===== src/rtl/id_iset_issue_pkg.sv =====
// Shared widths, encodings and types for the ID-stage instruction-set issue controller.
package id_iset_issue_pkg;

  localparam int ISET_W = 4;
  localparam int XLEN   = 12;

  typedef logic [ISET_W-1:0] iset_t;
  typedef logic [XLEN-1:0]   word_t;

  localparam iset_t      ISET_BASE   = 4'd0;
  localparam iset_t      ISET_MAX    = 4'd3;
  localparam word_t      NOP         = 12'h000;
  localparam logic [7:0] OP_SETISET  = 8'hFF;
  localparam logic [7:0] OP_ONCEISET = 8'hFE;

  typedef enum logic {
    ST_RUN     = 1'b0,
    ST_ONESHOT = 1'b1
  } state_e;

  typedef struct packed {
    logic  is_set;
    logic  is_once;
    iset_t operand;
    logic  legal;
  } prefix_t;

  function automatic logic iset_legal(input iset_t x);
    return x <= ISET_MAX;
  endfunction

endpackage


===== src/rtl/id_iset_issue_if.sv =====
// Fetch, EX-control and ID/EX latch signals of the issue controller.
interface id_iset_issue_if;
  import id_iset_issue_pkg::*;

  logic  if_valid;
  word_t if_instr;
  word_t if_pc;
  logic  if_ready;
  logic  ex_stall;
  logic  flush;
  iset_t flush_iset;
  logic  idex_enable;
  word_t idex_instr;
  iset_t idex_iset;
  word_t idex_pc;
  iset_t iset_cur;
  logic  iset_fault;

  modport master (
    output if_valid, if_instr, if_pc, ex_stall, flush, flush_iset,
    input  if_ready, idex_enable, idex_instr, idex_iset, idex_pc, iset_cur, iset_fault
  );

  modport slave (
    input  if_valid, if_instr, if_pc, ex_stall, flush, flush_iset,
    output if_ready, idex_enable, idex_instr, idex_iset, idex_pc, iset_cur, iset_fault
  );
endinterface


===== src/rtl/id_iset_issue_prefix_decode.sv =====
// Combinational classifier for ISET prefix instructions (SETISET / ONCEISET).
module id_iset_issue_prefix_decode
  import id_iset_issue_pkg::*;
(
  input  word_t   instr_i,
  output prefix_t pfx_o
);

  logic [7:0] opcode;

  assign opcode = instr_i[XLEN-1:XLEN-8];

  always_comb begin
    pfx_o         = '0;
    pfx_o.is_set  = (opcode == OP_SETISET);
    pfx_o.is_once = (opcode == OP_ONCEISET);
    pfx_o.operand = instr_i[ISET_W-1:0];
    pfx_o.legal   = iset_legal(instr_i[ISET_W-1:0]);
  end

endmodule


===== src/rtl/id_iset_issue.sv =====
// ID issue controller: tracks the active instruction set, strips prefixes into
// bubbles and drives the ID/EX latch, honouring EX stall and flush.
module id_iset_issue
  import id_iset_issue_pkg::*;
(
  input  logic               clk,
  input  logic               rst_n,
  id_iset_issue_if.slave     bus
);

  state_e  state_q, state_d;
  iset_t   iset_cur_q, iset_cur_d;
  iset_t   temp_q, temp_d;
  logic    fault_q, fault_d;
  prefix_t pfx;
  logic    is_prefix;
  logic    accept;

  id_iset_issue_prefix_decode u_decode (
    .instr_i (bus.if_instr),
    .pfx_o   (pfx)
  );

  assign is_prefix = pfx.is_set | pfx.is_once;
  assign accept    = bus.if_valid & ~bus.ex_stall & ~bus.flush;

  always_ff @(posedge clk or negedge rst_n) begin
    if (!rst_n) begin
      state_q    <= ST_RUN;
      iset_cur_q <= ISET_BASE;
      temp_q     <= ISET_BASE;
      fault_q    <= 1'b0;
    end else begin
      state_q    <= state_d;
      iset_cur_q <= iset_cur_d;
      temp_q     <= temp_d;
      fault_q    <= fault_d;
    end
  end

  always_comb begin
    state_d    = state_q;
    iset_cur_d = iset_cur_q;
    temp_d     = temp_q;
    fault_d    = fault_q;

    if (bus.flush) begin
      state_d    = ST_RUN;
      iset_cur_d = bus.flush_iset;
      temp_d     = ISET_BASE;
    end else if (accept) begin
      // An illegal prefix only raises the fault; everything else is left alone.
      if (is_prefix && !pfx.legal) begin
        fault_d = 1'b1;
      end else if (pfx.is_set) begin
        iset_cur_d = pfx.operand;
      end else if (pfx.is_once) begin
        temp_d  = pfx.operand;
        state_d = ST_ONESHOT;
      end else begin
        state_d = ST_RUN;
      end
    end
  end

  always_comb begin
    bus.if_ready    = ~bus.ex_stall & ~bus.flush;
    bus.idex_enable = bus.flush | ~bus.ex_stall;
    bus.idex_instr  = NOP;
    bus.idex_iset   = iset_cur_q;
    bus.idex_pc     = bus.if_pc;

    if (bus.flush) begin
      bus.idex_iset = bus.flush_iset;
      bus.idex_pc   = '0;
    end else if (bus.if_valid && !is_prefix) begin
      bus.idex_instr = bus.if_instr;
      bus.idex_iset  = (state_q == ST_ONESHOT) ? temp_q : iset_cur_q;
    end
  end

  assign bus.iset_cur   = iset_cur_q;
  assign bus.iset_fault = fault_q;

endmodule


===== src/flat_wrapper.sv =====
// flat-port wrapper written by rule: the top's interface ports become plain ports
module id_iset_issue_flat import id_iset_issue_pkg::*;
  (clk, rst_n, bus_if_valid, bus_if_instr, bus_if_pc, bus_ex_stall, bus_flush, bus_flush_iset, bus_if_ready, bus_idex_enable, bus_idex_instr, bus_idex_iset, bus_idex_pc, bus_iset_cur, bus_iset_fault);
  id_iset_issue_if bus_i ();
  input  logic clk;
  input  logic rst_n;
  input wire logic [$bits(bus_i.if_valid)-1:0] bus_if_valid;
  input wire logic [$bits(bus_i.if_instr)-1:0] bus_if_instr;
  input wire logic [$bits(bus_i.if_pc)-1:0] bus_if_pc;
  input wire logic [$bits(bus_i.ex_stall)-1:0] bus_ex_stall;
  input wire logic [$bits(bus_i.flush)-1:0] bus_flush;
  input wire logic [$bits(bus_i.flush_iset)-1:0] bus_flush_iset;
  output wire logic [$bits(bus_i.if_ready)-1:0] bus_if_ready;
  output wire logic [$bits(bus_i.idex_enable)-1:0] bus_idex_enable;
  output wire logic [$bits(bus_i.idex_instr)-1:0] bus_idex_instr;
  output wire logic [$bits(bus_i.idex_iset)-1:0] bus_idex_iset;
  output wire logic [$bits(bus_i.idex_pc)-1:0] bus_idex_pc;
  output wire logic [$bits(bus_i.iset_cur)-1:0] bus_iset_cur;
  output wire logic [$bits(bus_i.iset_fault)-1:0] bus_iset_fault;
  assign bus_i.if_valid = bus_if_valid;
  assign bus_i.if_instr = bus_if_instr;
  assign bus_i.if_pc = bus_if_pc;
  assign bus_i.ex_stall = bus_ex_stall;
  assign bus_i.flush = bus_flush;
  assign bus_i.flush_iset = bus_flush_iset;
  assign bus_if_ready = bus_i.if_ready;
  assign bus_idex_enable = bus_i.idex_enable;
  assign bus_idex_instr = bus_i.idex_instr;
  assign bus_idex_iset = bus_i.idex_iset;
  assign bus_idex_pc = bus_i.idex_pc;
  assign bus_iset_cur = bus_i.iset_cur;
  assign bus_iset_fault = bus_i.iset_fault;
  id_iset_issue u_core (.clk(clk), .rst_n(rst_n), .bus(bus_i));
endmodule

===== config.mk =====
export PLATFORM = asap7
export DESIGN_NAME = id_iset_issue_flat
export DESIGN_NICKNAME = d
export VERILOG_FILES = /design/src/rtl/id_iset_issue_pkg.sv /design/src/rtl/id_iset_issue_if.sv /design/src/rtl/id_iset_issue_prefix_decode.sv /design/src/rtl/id_iset_issue.sv /design/src/flat_wrapper.sv
export SDC_FILE = /design/constraint.sdc
export NUM_CORES = 1
export LEC_CHECK = 0
export BUFFER_PORTS_ARGS = -buffer_cell BUFx3_ASAP7_75t_R
export CAP_MARGIN = 20
export CORE_MARGIN = 1
export CORE_UTILIZATION = 35
export CORNER = TC
export CTS_BUF_LIST = BUFx8_ASAP7_75t_R BUFx16f_ASAP7_75t_R
export CTS_CLUSTER_DIAMETER = 20
export DETAILED_ROUTE_END_ITERATION = 8
export PLACE_DENSITY = 0.69
export SYNTH_ARGS = -nofsm -noshare
export SYNTH_HDL_FRONTEND = slang
export SYNTH_SLANG_ARGS = --single-unit
export TNS_END_PERCENT = 100

===== constraint.sdc =====
# times in ps, capacitances in fF
create_clock -name clk -period 530 [get_ports clk]
set_input_delay 79.5 -clock clk [delete_from_list [all_inputs] [get_ports clk]]
set_output_delay 79.5 -clock clk [all_outputs]
set_load 2 [all_outputs]

# [Yosys cells after proc, flatten, opt, wreduce, memory -nomap -nowiden]
# Cells that the tools add are included.
[totals] regBits=10 inputBits=33 out_inout_bits=35 wordCells=47
[classes] n_lt_le_gt_ge=1 n_eq_ne=4 mux=20 bitwise_logic=7 reduce_logical=11
[ops] operator="2-to-1 mux 4 bit" n=12
[ops] operator="2-to-1 mux 12 bit" n=3
[ops] operator="== test 8 bit, second input constant" n=2
[ops] operator="AND reduction 3 bit" n=3
[ops] operator="nonzero test 2 bit" n=3
[ops] operator="2-to-1 mux 1 bit" n=5
[ops] operator="less-or-equal comparator 4 x 2 -> 1 bit, second input constant" n=1
[ops] operator="inequality test 2 bit, second input constant" n=2
[ops] operator="AND reduction 4 bit" n=1
[ops] operator="bitwise AND 1 bit" n=3
[ops] operator="logical AND 1 bit" n=2
[ops] operator="zero test 1 bit" n=2
[ops] operator="inverter 1 bit" n=2
[ops] operator="OR 1 bit" n=2

# [Logic depth before layout (Yosys ltp)]
[logic_depth] depth_word=6 ltp_mapped=5 depth_no_buf=4

# [Hierarchy]
# Synthesis repeated with hierarchy kept, for this count alone.
[unflattened] cells_unflattened=112 area_unflattened_um2=13.603
[by_module_without_submodules] mod="id_iset_issue" n_inst=1 cells_each=103 area_each_um2=12.845
[by_module_without_submodules] mod="id_iset_issue_prefix_decode" n_inst=1 cells_each=9 area_each_um2=0.758

# [Least setup slack after synthesis]
# Ideal clock, no wire load.
[synth_path] path_kind="in2out" from="input port bus_if_instr[5]" to="output port bus_idex_instr[0]" arrival_ps=212.2 path_slack_ps=238.3 stages=5 n_path_buf=1 path_cell_list="AND4x2 -> NAND2x1 -> AND3x1 -> BUFx3 -> AND2x2"
[synth_between] elab_chain_cells=6
[synth_rtl] item="start: declaration" line_no="flat_wrapper.sv:8" source="input wire logic [$bits(bus_i.if_instr)-1:0] bus_if_instr;"
[synth_rtl] item="== test 8 bit (on tied branches)" line_no="id_iset_issue_prefix_decode.sv:15, id_iset_issue_prefix_decode.sv:16"
[synth_rtl] item="OR 1 bit *" line_no="id_iset_issue.sv:24" source="assign is_prefix = pfx.is_set | pfx.is_once;"
[synth_rtl] item="zero test 1 bit *" line_no="id_iset_issue.sv:76" source="end else if (bus.if_valid && !is_prefix) begin"
[synth_rtl] item="logical AND 1 bit *" line_no="id_iset_issue.sv:76"
[synth_rtl] item="2-to-1 mux 12 bit *" line_no="id_iset_issue.sv:76"
[synth_rtl] item="2-to-1 mux 12 bit *" line_no="id_iset_issue.sv:73" source="if (bus.flush) begin"
[synth_rtl] item="end: declaration" line_no="flat_wrapper.sv:15" source="output wire logic [$bits(bus_i.idex_instr)-1:0] bus_idex_instr;"
# Mark *: on every way between the ends. The rest lies on a longest branch, timed or not.

# [Worst setup path in the final report]
[layout_path] from="input port bus_if_instr[8]" to="output port bus_idex_instr[7]"
# Same word-level chain as after synthesis.

==> results.toml <==
[status]
status = "finished clean"

[power]
p_int_mw = 0.0569
power_mw = 0.0786
power_density_mw_per_mm2 = 3930
p_sw_share_pct = 27.6
power_leakage_nw = 17.1
p_switching_mw = 0.0217
ir_drop_uv = 2330
p_clk_share_pct = 42.9
p_comb_share_pct = 35.6
power_frac_seq_pct = 21.5

[setup_path]
crit_type = "in2out"
cp.depth = 6
cp_num_buf_inv = 2
cp_cell_sequence = "BUFx3 > AND3x1 > NAND2x1 > AND3x1 > AND2x2 > BUFx3"
end_kind = "output pin"
max_stage_delay_ps = 56
cp-start-kind = "input pin"
crit_family = "simple AND/OR/NAND/NOR gates"
worst-path-max-fanout = 12
r2r_cells = 2
crit_slowest_cell = "AND3x1"
crit_arrival_ps = 257
worstPathRequired_ps = 451

[logic_synthesis]
synth_most_common_cell = "AND2x2"
syn_inst = 97
ys_seq_elements = 10
ys_async_sr_fraction_pct = 100
synth_top_area_share_pct = 31.5
yosysTopAreaCell = "DFFASRHQNx1"
synth_common_cells = "29 x AND2x2, 13 x INVx1, 10 x DFFASRHQNx1, 8 x OAI22x1"
ys_seq_area_share_pct = 31.5
syn_area_um2 = 12.0
synth_area_leaders = "DFFASRHQNx1 31%, AND2x2 21%, OAI22x1 9.7%"
synth_ff_type = "DFFASRHQNx1"
ys_types = 21
yosys_warnings = 1
synth.avg_cell_area_um2 = 0.124

[die]
num_rows = 21
core_area_um2 = 33.1
fp.dieH_um = 7.87
die-width_um = 7.87
initial_core_util_pct = 36.4
die-area_um2 = 61.9
num_io_pins = 68

[final_layout]
area_delta_synth_final_pct = 66.1
nFillCells = 202
fin_nets = 208
seqCellArea_um2 = 3.79
multi_input_area_um2 = 7.33
instances_no_fill = 216
final_core_util_pct = 60.5
antenna_cells = 0
layout-drive-gt1-share_pct = 62.1

[drt]
wl_m2_um = 103
via_per_inst = 5.28
drt_pass1_iterations = 2
post_drt_wl_per_cell_um = 1.51
wl_m3_um = 134
m4_length_um = 58
routed_wl_um = 326
drt.antenna.violating_nets = 0
drc = 0
num_vias = 1140
highest_layer = "M5"
drt_iter0_drc = 40

[timing]
layout_min_cycle_time_ps = 337
clock.fmax_mhz = 2970
post-route-period-util_pct = 63.5
setup_violations = 0
slew_headroom_pct = 76.9
worst_pin_slew_ps = 73.9
hold_viol = 0
fin_hold_ws_ps = 32.3
drv_slew = 0
rsz0062_at_grt = "no"
fin_skew_ps = 0
setup_tns_ps = 0

[placement]
place_congestion = 0.542
place_hpwl_um = 292
place_inst = 212
port_buffers = 67

[cts]
post_cts_resized = 0
cts_max_level = 1
cts-buffers-inserted = 3
clkLatencyLatePin_ps = 42
cts_sinks = 10
post-cts-setup-buffer-count = 0
hold_buffers = 0
clk_pin_slew_ps = 11
cts-root-buf = "BUFx8"
clk_path_buf_depth = 2
cts_tree = "built"

[global_route]
grt_pass1_vias = 1170
grt_start_max_net_pins = 24
grt_pass1_wl_um = 518
track_usage_pct = 6.73
grt_remaining_overflow = 0

[hold_path]
hp-class = "in2async"

[flow_run]
maxCapViolCount = 0
==> sequential cells by signal, indices dropped and copies added, names as in the netlist <==
name,flops
u_core.bus.iset_cur,4
u_core.bus.iset_fault,1
u_core.state_q,1
u_core.temp_q,4
==> layout by cell type (no fill, tap or decap), drive strengths merged, types with 2 or more instances in the layout <==
master,n
NOR2,4
TIEHI,10
AO21,9
OAI21,2
AOI211,3
BUF,72
NAND2,5
AND3,2
AND2,29
OAI22,8
INV,13
DFFASRHQN,10
==> cell type report <==
type,count,share of cell area (%)
clock buffers,4,3.50
inverters,13,2.84
well taps,42,6.12
tie cells,10,2.19
flip-flops and latches,10,19.0
multi-input cells,69,36.7
repair buffers,68,29.7
==> path summary, 6_finish.rpt <==
kind                                        from                endpoint  slack, ps
max in group asynchronous                  rst_n  u_core.bus.iset_cur[0]        486
max reg2reg                       u_core.state_q          u_core.state_q        402
min in group clk           u_core.bus.iset_fault   u_core.bus.iset_fault         57
min                                        rst_n  u_core.bus.iset_cur[2]         32
min reg2reg                u_core.bus.iset_fault   u_core.bus.iset_fault         57
max                              bus_if_instr[8]       bus_idex_instr[7]        193
==> metrics by stage <==
step	instance area (um2)	worst slack (ps)
CTS	20.0	194
finish	20.0	193
detailed placement	19.3	195
floorplan	12.4	238
global route	20.0	187
global placement	19.3	198
==> power by group through the flow <==
stage	combinational [mW]	sequential [mW]	clock, mW
after floorplan	0.0142	0.0170	0
after global placement	0.0280	0.0171	0
after detailed placement	0.0282	0.0172	0
after CTS	0.0283	0.0169	0.0342
after global routing	0.0292	0.0169	0.0353
final	0.0280	0.0169	0.0337
==> metal layers <==
layer / GRT usage, % / vias up
M3: 12.2 / 87
M7: 0 / -
M4: 6.11 / 31
M1: - / 465
M6: 0 / 0
M2: 12.2 / 557
M5: 3.10 / 0
==> logic make-up (layout without fill, tap and decap cells) <==
group                  count (synthesis)  count (layout)  share of synthesized area [%]
other                                  1              10                          0.363
AO/OA/AOI/OAI                         24              24                           25.9
flip-flops                            10              10                           31.5
buffers and inverters                 17              85                           7.26
AND/OR/NAND/NOR                       45              45                           35.0
(Power assumes the default switching activity.)
